$ cat src/rtl/multi_cycle_ctrl.sv
// Moore control FSM for a multi-cycle MIPS datapath with shared instruction/data memory.
// Datapath controls decode from the state register plus op/func/AluZero; retired and illegal are registered.
module multi_cycle_ctrl (
    input  logic        clk,
    input  logic        reset,
    input  logic [5:0]  op,
    input  logic [5:0]  func,
    input  logic        AluZero,
    output logic        PCWrite,
    output logic        PCSrc,
    output logic        IorD,
    output logic        MemWrite,
    output logic        IRWrite,
    output logic        RegDst,
    output logic        MemtoReg,
    output logic        RegWrite,
    output logic        ALUSrcA,
    output logic [1:0]  ALUSrcB,
    output logic        SZEn,
    output logic [3:0]  AluOP,
    output logic [31:0] retired,
    output logic        illegal
);

    localparam int unsigned OP_W   = 6;
    localparam int unsigned ALU_W  = 4;
    localparam int unsigned CNT_W  = 32;

    localparam logic [OP_W-1:0] OP_RTYPE = 6'h00;
    localparam logic [OP_W-1:0] OP_BEQ   = 6'h04;
    localparam logic [OP_W-1:0] OP_BNE   = 6'h05;
    localparam logic [OP_W-1:0] OP_ADDI  = 6'h08;
    localparam logic [OP_W-1:0] OP_ADDIU = 6'h09;
    localparam logic [OP_W-1:0] OP_SLTI  = 6'h0A;
    localparam logic [OP_W-1:0] OP_SLTIU = 6'h0B;
    localparam logic [OP_W-1:0] OP_ANDI  = 6'h0C;
    localparam logic [OP_W-1:0] OP_ORI   = 6'h0D;
    localparam logic [OP_W-1:0] OP_XORI  = 6'h0E;
    localparam logic [OP_W-1:0] OP_LUI   = 6'h0F;
    localparam logic [OP_W-1:0] OP_LW    = 6'h23;
    localparam logic [OP_W-1:0] OP_SW    = 6'h2B;

    localparam logic [OP_W-1:0] FN_ADD  = 6'h20;
    localparam logic [OP_W-1:0] FN_ADDU = 6'h21;
    localparam logic [OP_W-1:0] FN_SUB  = 6'h22;
    localparam logic [OP_W-1:0] FN_SUBU = 6'h23;
    localparam logic [OP_W-1:0] FN_AND  = 6'h24;
    localparam logic [OP_W-1:0] FN_OR   = 6'h25;
    localparam logic [OP_W-1:0] FN_XOR  = 6'h26;
    localparam logic [OP_W-1:0] FN_NOR  = 6'h27;
    localparam logic [OP_W-1:0] FN_SLT  = 6'h2A;
    localparam logic [OP_W-1:0] FN_SLTU = 6'h2B;

    localparam logic [ALU_W-1:0] ALU_ADD  = 4'd0;
    localparam logic [ALU_W-1:0] ALU_SUB  = 4'd1;
    localparam logic [ALU_W-1:0] ALU_SLT  = 4'd2;
    localparam logic [ALU_W-1:0] ALU_SLTU = 4'd3;
    localparam logic [ALU_W-1:0] ALU_AND  = 4'd4;
    localparam logic [ALU_W-1:0] ALU_OR   = 4'd5;
    localparam logic [ALU_W-1:0] ALU_NOR  = 4'd6;
    localparam logic [ALU_W-1:0] ALU_XOR  = 4'd7;
    localparam logic [ALU_W-1:0] ALU_LUI  = 4'd8;

    localparam logic [1:0] SRCB_REG  = 2'b00;
    localparam logic [1:0] SRCB_FOUR = 2'b01;
    localparam logic [1:0] SRCB_IMM  = 2'b10;
    localparam logic [1:0] SRCB_IMM4 = 2'b11;

    typedef enum logic [3:0] {
        FETCH  = 4'd0,
        DECODE = 4'd1,
        MEMADR = 4'd2,
        MEMRD  = 4'd3,
        MEMWB  = 4'd4,
        MEMWR  = 4'd5,
        EXEC_R = 4'd6,
        EXEC_I = 4'd7,
        ALUWB  = 4'd8,
        BRANCH = 4'd9
    } state_t;

    state_t state, state_next;

    logic             is_rtype;
    logic             is_mem;
    logic             is_branch;
    logic             r_legal;
    logic [ALU_W-1:0] r_alu;
    logic             i_legal;
    logic [ALU_W-1:0] i_alu;
    logic             i_sz;
    logic             retire_c;
    logic             illegal_c;

    // Instruction class and ALU operation decode from the held IR fields
    always_comb begin
        is_rtype  = (op == OP_RTYPE);
        is_mem    = (op == OP_LW) || (op == OP_SW);
        is_branch = (op == OP_BEQ) || (op == OP_BNE);
        r_legal   = 1'b1;
        r_alu     = ALU_ADD;
        case (func)
            FN_ADD, FN_ADDU: r_alu = ALU_ADD;
            FN_SUB, FN_SUBU: r_alu = ALU_SUB;
            FN_AND:          r_alu = ALU_AND;
            FN_OR:           r_alu = ALU_OR;
            FN_XOR:          r_alu = ALU_XOR;
            FN_NOR:          r_alu = ALU_NOR;
            FN_SLT:          r_alu = ALU_SLT;
            FN_SLTU:         r_alu = ALU_SLTU;
            default:         r_legal = 1'b0;
        endcase
        i_legal = 1'b1;
        i_alu   = ALU_ADD;
        i_sz    = 1'b0;
        case (op)
            OP_ADDI, OP_ADDIU: begin i_alu = ALU_ADD;  i_sz = 1'b1; end
            OP_SLTI:           begin i_alu = ALU_SLT;  i_sz = 1'b1; end
            OP_SLTIU:          begin i_alu = ALU_SLTU; i_sz = 1'b1; end
            OP_ANDI:           i_alu = ALU_AND;
            OP_ORI:            i_alu = ALU_OR;
            OP_XORI:           i_alu = ALU_XOR;
            OP_LUI:            i_alu = ALU_LUI;
            default:           i_legal = 1'b0;
        endcase
    end

    always_ff @(posedge clk) begin
        if (reset) begin
            state <= FETCH;
        end else begin
            state <= state_next;
        end
    end

    // Next-state and per-cycle datapath controls
    always_comb begin
        state_next = state;
        PCWrite    = 1'b0;
        PCSrc      = 1'b0;
        IorD       = 1'b0;
        MemWrite   = 1'b0;
        IRWrite    = 1'b0;
        RegDst     = 1'b0;
        MemtoReg   = 1'b0;
        RegWrite   = 1'b0;
        ALUSrcA    = 1'b0;
        ALUSrcB    = SRCB_REG;
        SZEn       = 1'b0;
        AluOP      = ALU_ADD;
        retire_c   = 1'b0;
        illegal_c  = 1'b0;
        case (state)
            FETCH: begin
                IRWrite    = 1'b1;
                PCWrite    = 1'b1;
                ALUSrcB    = SRCB_FOUR;
                state_next = DECODE;
            end
            DECODE: begin
                ALUSrcB = SRCB_IMM4;
                SZEn    = 1'b1;
                if (is_mem) begin
                    state_next = MEMADR;
                end else if (is_rtype && r_legal) begin
                    state_next = EXEC_R;
                end else if (is_branch) begin
                    state_next = BRANCH;
                end else if (i_legal) begin
                    state_next = EXEC_I;
                end else begin
                    state_next = FETCH;
                    illegal_c  = 1'b1;
                end
            end
            MEMADR: begin
                ALUSrcA    = 1'b1;
                ALUSrcB    = SRCB_IMM;
                SZEn       = 1'b1;
                state_next = (op == OP_SW) ? MEMWR : MEMRD;
            end
            MEMRD: begin
                IorD       = 1'b1;
                state_next = MEMWB;
            end
            MEMWB: begin
                MemtoReg   = 1'b1;
                RegWrite   = 1'b1;
                retire_c   = 1'b1;
                state_next = FETCH;
            end
            MEMWR: begin
                IorD       = 1'b1;
                MemWrite   = 1'b1;
                retire_c   = 1'b1;
                state_next = FETCH;
            end
            EXEC_R: begin
                ALUSrcA    = 1'b1;
                RegDst     = 1'b1;
                AluOP      = r_alu;
                state_next = ALUWB;
            end
            EXEC_I: begin
                ALUSrcA    = 1'b1;
                ALUSrcB    = SRCB_IMM;
                SZEn       = i_sz;
                AluOP      = i_alu;
                state_next = ALUWB;
            end
            ALUWB: begin
                RegDst     = is_rtype;
                RegWrite   = 1'b1;
                retire_c   = 1'b1;
                state_next = FETCH;
            end
            BRANCH: begin
                ALUSrcA    = 1'b1;
                AluOP      = ALU_SUB;
                PCSrc      = 1'b1;
                PCWrite    = ((op == OP_BEQ) && AluZero) || ((op == OP_BNE) && !AluZero);
                retire_c   = 1'b1;
                state_next = FETCH;
            end
            default: state_next = FETCH;
        endcase
        // Reset cycle: suppress every architectural write regardless of state
        if (reset) begin
            PCWrite    = 1'b0;
            IRWrite    = 1'b0;
            MemWrite   = 1'b0;
            RegWrite   = 1'b0;
            retire_c   = 1'b0;
            illegal_c  = 1'b0;
            state_next = FETCH;
        end
    end

    always_ff @(posedge clk) begin
        if (reset) begin
            retired <= '0;
            illegal <= 1'b0;
        end else begin
            if (retire_c) begin
                retired <= retired + CNT_W'(1);
            end
            if (illegal_c) begin
                illegal <= 1'b1;
            end
        end
    end

endmodule

$ cat config.mk
export PLATFORM = asap7
export DESIGN_NAME = multi_cycle_ctrl
export DESIGN_NICKNAME = d
export VERILOG_FILES = /design/src/rtl/multi_cycle_ctrl.sv
export SDC_FILE = /design/constraint.sdc
export NUM_CORES = 1
export LEC_CHECK = 0
export ABC_AREA = 1
export BUFFER_PORTS_ARGS = -buffer_cell BUFx2_ASAP7_75t_R
export CORE_UTILIZATION = 56
export CORNER = BC
export DETAILED_ROUTE_END_ITERATION = 10
export PLACE_DENSITY = 0.82
export SLEW_MARGIN = 20
export SYNTH_ARGS = -nofsm -noshare
export SYNTH_HDL_FRONTEND = slang
export SYNTH_SLANG_ARGS = --single-unit
export TNS_END_PERCENT = 100
$ cat constraint.sdc
# times in ps, capacitances in fF
create_clock -name clk -period 260 [get_ports clk]
set_input_delay 52 -clock clk [delete_from_list [all_inputs] [get_ports clk]]
set_output_delay 52 -clock clk [all_outputs]
set_load 2 [all_outputs]
==> flow_metrics.env, run 1 <==
export IMPL_fmax_mhz=3930
export IMPL_hold_buffers=0
export IMPL_power_internal_w=0.000279
export IMPL_hp_class="reg -> reg"
export IMPL_cts_tree="done"
export IMPL_place_area_um2=45.5
export IMPL_core_area_um2=67.4
export IMPL_synth_xor_area_share_pct=1.22
export IMPL_final_setup_skew_ps=3.22
export IMPL_final_area_um2=46.3
export IMPL_cts_resized=0
export IMPL_clockPowerShare_pct=29.0
export IMPL_grt_pass1_wl_um=1280
export IMPL_maxCapViolations=0
export IMPL_crit_fanout=6
export IMPL_synth_compound_area_share_pct=20.5
export IMPL_grt_max_degree=28
export IMPL_ios=64
export IMPL_status="completed"
export IMPL_fin_crit_sh_pct=97.8
export IMPL_cts_sinks=37
export IMPL_routed_wl_um=758
export IMPL_synth_simple_area_share_pct=41.1
export IMPL_worstSetupPathType="reg -> out"
export IMPL_die_area_um2=108
export IMPL_hp_start="illegal$_SDFFE_PP0P_"
export IMPL_powerDensity_nw_per_um2=8330
export IMPL_peakVddDrop_mv=2.45
export IMPL_num_fill_cells=382
export IMPL_rows=30
export IMPL_dieHeight_um=10.4
export IMPL_drt_iter0_drc=83
export IMPL_nNetsFinal=441
export IMPL_cp_required_ps=208
export IMPL_post_drt_wl_per_cell_um=1.56
export IMPL_r2r_slack_ps=39
export IMPL_yosysWarnings=1
export IMPL_r2r_start="retired[2]$_SDFFE_PP0P_"
export IMPL_drive_gt1_share_pct=27.7
export IMPL_tightestPinTransition_ps=64.2
export IMPL_io_buffer_count=63
export IMPL_cts_max_level=2
export IMPL_seqPwrFrac_pct=56.2
export IMPL_cts_root_buf="BUFx2"
export IMPL_max_slew_margin_pct=79.9
export IMPL_vias=3069
export IMPL_finalPower_w=0.000385
export IMPL_drtAntennaViolNets=0
export IMPL_cts_buffer_depth=2
export IMPL_routabilityCongestion=0.540
export IMPL_crit_arrival_ps=202
export IMPL_grt_ovfl_total=0
export IMPL_synth_comb_area_leader="simple AND/OR/NAND/NOR gates"
export IMPL_timing_hold_ws_ps=37.2
export IMPL_synth_distinct_cells=24
export IMPL_syn_inst=358
export IMPL_dp_hpwl_um=631
export IMPL_rr_worst_depth=10
export IMPL_seq_area_frac_synth_pct=27.4
export IMPL_leakage_nw=27.4
export IMPL_p_switching_w=0.000106
export IMPL_clkTransAtPathRegs_ps=24
export IMPL_post_place_ws_ps=39.3
export IMPL_finalHoldViolCount=0
export IMPL_die_w_um=10.4
export IMPL_syn_area_um2=39.4
export IMPL_antenna_cells=0
export IMPL_grt_pass1_vias=3024
export IMPL_area_growth_syn_to_layout_pct=17.4
export IMPL_firstDrtPassIters=3
export IMPL_ys_ff_latch=37
export IMPL_drv_slew=0
export IMPL_avgSynthCellArea_um2=0.110
export IMPL_period_needed_ps=254
export IMPL_whs_endpoint="illegal$_SDFFE_PP0P_"
export IMPL_finalSetupViolations=0
export IMPL_multi_input_area_um2=24.8
export IMPL_drc=0
export IMPL_final_setup_worst_slack_ps=5.81
export IMPL_initial_core_util_pct=58.5
export IMPL_min_path_cells=1
export IMPL_regArea_um2=10.8
export IMPL_end_kind="primary output"
export IMPL_p_comb_share_pct=14.8
export IMPL_clock_latency_ps=38
export IMPL_synth_nets=373
export IMPL_cts_buffers_inserted=5
export IMPL_grt_usage_pct=8.82
export IMPL_reg2reg_to="retired[19]$_SDFFE_PP0P_"
export IMPL_switching_share_pct=27.6
export IMPL_via_per_inst=6.31
export IMPL_cp_start_kind="flop"
export IMPL_synth_fa_ha_area_share_pct=0
## critical path, stage by stage, from the launching register on
cell and delay [ps]:
DFFHQNx1 47, INVx1 10, NAND2x1 15, NOR2x1 23, AND2x2 25, INVx1 17
OAI21x1 8, BUFx2 17
## registers in the layout, indices dropped and copies added, names as in the netlist
register	flops
retired	32
state	4
illegal	1
## placed cells by master (no fill, tap or decap), drive strengths merged
cell	synthesis	final
XOR2	3	3
OAI21	13	13
DFFHQN	37	37
NOR2	49	49
AOI211	1	1
AOI21	27	27
BUF	9	77
NOR3	9	9
OR4	3	3
NAND2	55	55
OA21	11	11
AND3	24	24
AO21	13	13
NAND3	9	9
AND4	1	1
AO32	3	3
AND2	12	12
AOI22	2	2
AND5	2	2
INV	72	72
OA211	3	3
## cells in the mapped netlist (all sizes together)
| library cell | number | area share [%] |
|---|---|---|
| INV | 72 | 8.2 |
| NAND2 | 55 | 13 |
| NOR2 | 49 | 11 |
| DFFHQN | 37 | 27 |
| AOI21 | 27 | 8.0 |
| AND3 | 24 | 5.3 |
| AO21 | 13 | 2.9 |
| OAI21 | 13 | 3.8 |
| AND2 | 12 | 2.7 |
| OA21 | 11 | 2.8 |
| BUF | 9 | 1.7 |
| NAND3 | 9 | 3.7 |
| NOR3 | 9 | 3.7 |
| AO32 | 3 | 0.89 |
| OA211 | 3 | 0.89 |
| OR4 | 3 | 0.78 |
| XOR2 | 3 | 1.2 |
| AND5 | 2 | 0.59 |
| AOI22 | 2 | 0.74 |
| AND4 | 1 | 0.26 |
| AOI211 | 1 | 0.44 |
## power by group through the flow
stage | logic (W) | clock network, W | registers (W)
finish | 0.0000572 | 0.000112 | 0.000217
global placement | 0.0000558 | 0 | 0.000226
floorplan | 0.0000405 | 0 | 0.000225
CTS | 0.0000569 | 0.000112 | 0.000217
detailed placement | 0.0000563 | 0 | 0.000226
global route | 0.0000600 | 0.000118 | 0.000217
## timing repair
| action | in CTS | in global routing |
|---|---|---|
| setup buffers | 1 | 2 |
| pin swaps | 0 | 0 |
| endpoints found under the setup margin | 1 | 6 |
## through the flow
| step | utilization (%) | TNS (ps) | std cells |
|---|---|---|---|
| global placement | 67.5 | 0 | 476 |
| global route | 68.7 | -0.462 | 486 |
| floorplan | - | 0 | 358 |
| CTS | 68.4 | 0 | 484 |
| detailed placement | 67.5 | 0 | 476 |
| finish | 68.7 | 0 | 486 |
## how the worst max path moves through the flow
stage,start,to,slack [ps],cells past startpoint
finish,state[2]$_SDFF_PP0_,SZEn,6,7
global route,state[2]$_SDFF_PP0_,SZEn,-0.5,7
CTS,state[2]$_SDFF_PP0_,SZEn,2,7
detailed placement,state[1]$_SDFF_PP0_,AluOP[3],39,7
global placement,state[1]$_SDFF_PP0_,AluOP[3],41,7
floorplan,reset,retired[19]$_SDFFE_PP0P_,53,10
## per-layer routing
layer	share of wire [%]	routed length, um	vias to the layer above	track usage [%]
M7	0	0	-	0
M6	0	0	0	0
M5	4.7	36	0	3.29
M4	9.1	69	50	2.60
M3	49	371	178	18.0
M2	37	281	1573	18.8
M1	-	-	1268	-
## cell families after synthesis
kind of cell | after synthesis
xor+xnor | 3
buf+inv | 81
flops | 37
compound gates | 73
simple gates | 164
## layout make-up
type,instances,area share [%]
clock buffer,7,1.20
inverter,72,6.96
multi-input combinational,240,53.5
sequential,37,23.3
tap,60,3.78
timing repair buffer,70,11.2
(Power assumes the default switching activity.)
==> run 2: changes to the inputs <==
CORE_ASPECT_RATIO = 1.25   (was default)
SKIP_LAST_GASP = 1   (was default)
==> flow_metrics.env, run 2 (synthesized netlist as in run 1, its figures left out) <==
export IMPL_cts_root_buf="BUFx2"
export IMPL_grt_usage_pct=8.63
export IMPL_crit_arrival_ps=201
export IMPL_area_growth_syn_to_layout_pct=19.3
export IMPL_routabilityCongestion=0.547
export IMPL_cp_start_kind="flop"
export IMPL_rsz0062_at_grt="yes"
export IMPL_critPathLaunch="state[3]$_SDFF_PP0_"
export IMPL_r2r_start="retired[2]$_SDFFE_PP0P_"
export IMPL_crit_top_cell="INVx1"
export IMPL_via_per_inst=6.06
export IMPL_hold_buffers=0
export IMPL_final_setup_worst_slack_ps=7.07
export IMPL_ios=64
export IMPL_worst_path_max_delay_cell="DFFHQNx1"
export IMPL_stdcell_count=496
export IMPL_nNetsFinal=442
export IMPL_peakVddDrop_mv=3.14
export IMPL_mostFrequentLayoutCells="INVx1 (67), BUFx2 (67), NAND2x1 (51)"
export IMPL_cp_top_family="simple AND/OR/NAND/NOR gates"
export IMPL_post_place_ws_ps=38.7
export IMPL_dieHeight_um=11.4
export IMPL_cts_max_level=2
export IMPL_firstDrtPassIters=4
export IMPL_antenna_cells=0
export IMPL_die_w_um=9.50
export IMPL_grt_ovfl_total=0
export IMPL_io_buffer_count=63
export IMPL_finalSetupViolations=0
export IMPL_largest_reg_flops=32
export IMPL_drc=0
export IMPL_crit_fanout=4
export IMPL_hp_class="in -> reg"
export IMPL_tightestPinTransition_ps=66.6
export IMPL_powerDensity_nw_per_um2=8880
export IMPL_end_kind="primary output"
export IMPL_vias=3005
export IMPL_status="completed"
export IMPL_final_core_util_pct=68.8
export IMPL_path_cells="INVx1 > NAND2x1 > INVx1 > AND2x4 > NOR2x1 > INVx1 > AND5x1 > BUFx3"
export IMPL_drt_iter0_drc=24
export IMPL_cts_sinks=37
export IMPL_max_slew_margin_pct=79.2
export IMPL_initial_core_util_pct=57.6
export IMPL_clkTransAtPathRegs_ps=28
export IMPL_cts_buffer_depth=2
export IMPL_drv_slew=0
export IMPL_drive_gt1_share_pct=28.3
export IMPL_cp_required_ps=208
export IMPL_post_drt_wl_per_cell_um=1.48
export IMPL_cts_tree="done"
export IMPL_clock_latency_ps=40
export IMPL_leakage_nw=28.0
export IMPL_finalPower_w=0.000418
export IMPL_hp_start="op[3]"
export IMPL_maxCapViolations=0
export IMPL_die_area_um2=108
export IMPL_largest_registers="retired x32, state x4, illegal x1"
export IMPL_top_register="retired"
export IMPL_grt_pass1_wl_um=1210
export IMPL_fmax_mhz=3950
export IMPL_period_needed_ps=253
export IMPL_routed_wl_um=733
export IMPL_path_buf_inv=4
export IMPL_rows=34
export IMPL_finalHoldViolCount=0
export IMPL_timing_hold_ws_ps=37.2
export IMPL_fin_crit_sh_pct=97.3
export IMPL_drtAntennaViolNets=0
export IMPL_cts_buffers_inserted=5
export IMPL_grt_max_degree=28
export IMPL_max_stage_delay_ps=49
export IMPL_grt_pass1_vias=2962
export IMPL_worstSetupPathType="reg -> out"
export IMPL_dp_hpwl_um=610
export IMPL_core_area_um2=68.4
export IMPL_placed_cells=484
export IMPL_final_setup_skew_ps=3.89
-- run 2: changes by cell type in the layout (fill, tap and decap cells not counted), sizes merged --
cell	change
BUF	+1
INV	+1
-- run 2: area by class of cell --
cell class	count	area, um^2
inverter	72	3.22
fill	407	21.4
clock inverter	1	0.102
multi-input combinational	240	24.9
tap	68	1.98
sequential	37	10.8
timing repair buffer	71	5.31
clock buffer	7	0.714
-- run 2: tightest hold or removal path, stage by stage --
cell,delay [ps]
BUFx2,12
NAND2x1,8
AOI22x1,9
AOI21x1,7
-- run 2: routing by layer --
layer	wire [um]	vias up	global-route usage, %
M1	-	1271	-
M2	254	1542	17.0
M3	376	154	18.7
M4	68	38	3.46
M5	33	0	2.76
M6	0	0	0
M7	0	-	0
-- run 2: report_power, final --
part	switching, W	leakage [nW]	internal (W)
Combinational	0.0000338	21.3	0.0000242
Clock	0.0000787	0.614	0.0000646
Sequential	0.00000139	6.09	0.000215
Total	0.000114	28.0	0.000304
-- run 2: final timing paths --
check                                                end  cells past startpoint  slack (ps)
worst min register to register      illegal$_SDFFE_PP0P_                      1          37
worst max register to register  retired[19]$_SDFFE_PP0P_                     10          37
worst max-delay path                            AluOP[3]                      8           7
worst min-delay path                 state[1]$_SDFF_PP0_                      4          37
-- run 2: timing repair --
| action | in CTS | in global routing |
|---|---|---|
| pin swaps | 0 | 2 |
| setup buffers | 1 | 3 |
| endpoints found under the setup margin | 1 | 6 |
| cloned | 0 | 0 |
| gates resized for setup | 1 | 3 |
-- run 2: metrics by stage --
stage          cell area, um^2  TNS (ps)
3_5_place_dp              45.7         0
2_1_floorplan             39.4         0
4_1_cts                   46.7         0
5_1_grt                   47.0     -1.38
3_3_place_gp              45.7         0
6_report                  47.0         0
==> run 3: changes to the inputs <==
CORE_UTILIZATION = 51   (was 56)
MAX_ROUTING_LAYER = M5   (was default)
PLACE_DENSITY = 0.79   (was 0.82)
clock period = 221 ps   (was 260 ps; I/O delays follow)
==> flow_metrics.env, run 3 (synthesized netlist as in run 1, its figures left out) <==
export IMPL_final_setup_skew_ps=4.10
export IMPL_tightestPinTransition_ps=74.4
export IMPL_die_w_um=9.86
export IMPL_grt_busiest_layer="M3"
export IMPL_clkTransAtPathRegs_ps=27
export IMPL_crit_arrival_ps=193
export IMPL_clock_latency_ps=40
export IMPL_finalHoldViolCount=0
export IMPL_cp_required_ps=177
export IMPL_io_buffer_count=63
export IMPL_cts_sinks=37
export IMPL_cts_buffers_inserted=5
export IMPL_peakVddDrop_mv=3.32
export IMPL_cts_root_buf="BUFx2"
export IMPL_grt_max_degree=28
export IMPL_dp_hpwl_um=627
export IMPL_period_needed_ps=238
export IMPL_drive_gt1_share_pct=34.8
export IMPL_dieHeight_um=11.8
export IMPL_vias=3145
export IMPL_area_growth_syn_to_layout_pct=27.8
export IMPL_finalSetupViolations=11
export IMPL_cts_buffer_depth=2
export IMPL_place_area_um2=46.3
export IMPL_grt_pass1_vias=3102
export IMPL_m3_usage_pct=19.1
export IMPL_status="finished, violations left"
export IMPL_fin_crit_sh_pct=108
export IMPL_initial_core_util_pct=51.8
export IMPL_post_place_ws_ps=9.57
export IMPL_violations="negative setup slack"
export IMPL_via_per_inst=5.98
export IMPL_drtAntennaViolNets=0
export IMPL_final_core_util_pct=66.2
export IMPL_grt_pass1_wl_um=1310
export IMPL_use_m2_pct=16.4
export IMPL_routabilityCongestion=0.603
export IMPL_antenna_cells=0
export IMPL_fin_tns_setup_ps=-116
export IMPL_post_drt_wl_per_cell_um=1.53
export IMPL_drc=0
export IMPL_maxCapViolations=0
export IMPL_powerDensity_nw_per_um2=9250
export IMPL_drv_slew=0
export IMPL_hp_class="in -> reg"
export IMPL_grt_usage_pct=11.0
export IMPL_top_register="retired"
export IMPL_ios=64
export IMPL_final_setup_worst_slack_ps=-16.7
export IMPL_max_slew_margin_pct=76.7
export IMPL_die_area_um2=117
export IMPL_nNetsFinal=468
export IMPL_end_kind="primary output"
export IMPL_cts_tree="done"
export IMPL_use_m4_pct=2.56
export IMPL_worstSetupPathType="reg -> out"
export IMPL_fmax_mhz=4210
export IMPL_rows=36
export IMPL_crit_fanout=3
export IMPL_leakage_nw=32.7
export IMPL_drt_iter0_drc=57
export IMPL_cts_max_level=2
export IMPL_mostFrequentLayoutCells="INVx1 (64), BUFx2 (63), NAND2x1 (48)"
export IMPL_core_area_um2=76.1
export IMPL_grt_ovfl_total=0
export IMPL_timing_hold_ws_ps=30.9
export IMPL_rsz0062_at_grt="yes"
export IMPL_routed_wl_um=806
export IMPL_cp_start_kind="flop"
export IMPL_largest_registers="retired x32, state x4, illegal x1"
export IMPL_largest_reg_flops=32
export IMPL_final_area_um2=50.4
export IMPL_firstDrtPassIters=3
export IMPL_final_common_cell="INVx1"
-- run 3: what timing repair did --
item / CTS / global route
pin swaps: 4 / 11
hold buffers: 0 / 0
resized for setup: 12 / 18
setup endpoints to repair: 10 / 24
setup buffers: 9 / 16
-- run 3: layout make-up --
class                           instances  area, um^2
Fill cell                             429        25.7
Multi-Input combinational cell        240        25.6
Sequential cell                        37        10.8
Timing Repair Buffer                   97        7.98
Inverter                               72        3.27
Tap cell                               72        2.10
Clock buffer                            7       0.554
Clock inverter                          1      0.0729
-- run 3: critical path, cell delays in order (launching register included) --
cell and delay (ps):
DFFHQNx1 46, INVx1 11, NAND2x1 9, INVx1 12
AND2x4 16, NOR2x1 7, INVx1 9, AND5x1 27
BUFx3 15
-- run 3: worst paths after layout --
path / slack (ps) / end / from / cells after the start
worst max-delay path: -17 / AluOP[3] / state[3]$_SDFF_PP0_ / 8
worst min-delay path: 31 / retired[31]$_SDFFE_PP0P_ / reset / 3
worst max register to register: -0.4 / retired[19]$_SDFFE_PP0P_ / state[2]$_SDFF_PP0_ / 12
worst min register to register: 37 / illegal$_SDFFE_PP0P_ / illegal$_SDFFE_PP0P_ / 1
-- run 3: power by group --
part,internal (W),switching [W],leakage [nW]
combinational,0.0000318,0.0000413,26.2
sequential,0.000253,0.00000174,6.09
clock,0.0000496,0.0000884,0.397
-- run 3: metrics by stage --
step | std cells | power (W)
2_1_floorplan | 358 | 0.000313
3_3_place_gp | 494 | 0.000332
3_5_place_dp | 494 | 0.000333
4_1_cts | 511 | 0.000465
5_1_grt | 526 | 0.000477
6_report | 526 | 0.000466
-- run 3: metal layers --
layer  vias to the layer above  wire, um
M5                           0        34
M7                           -         0
M6                           0         0
M3                         151       422
M1                        1322         -
M2                        1633       293
M4                          39        56
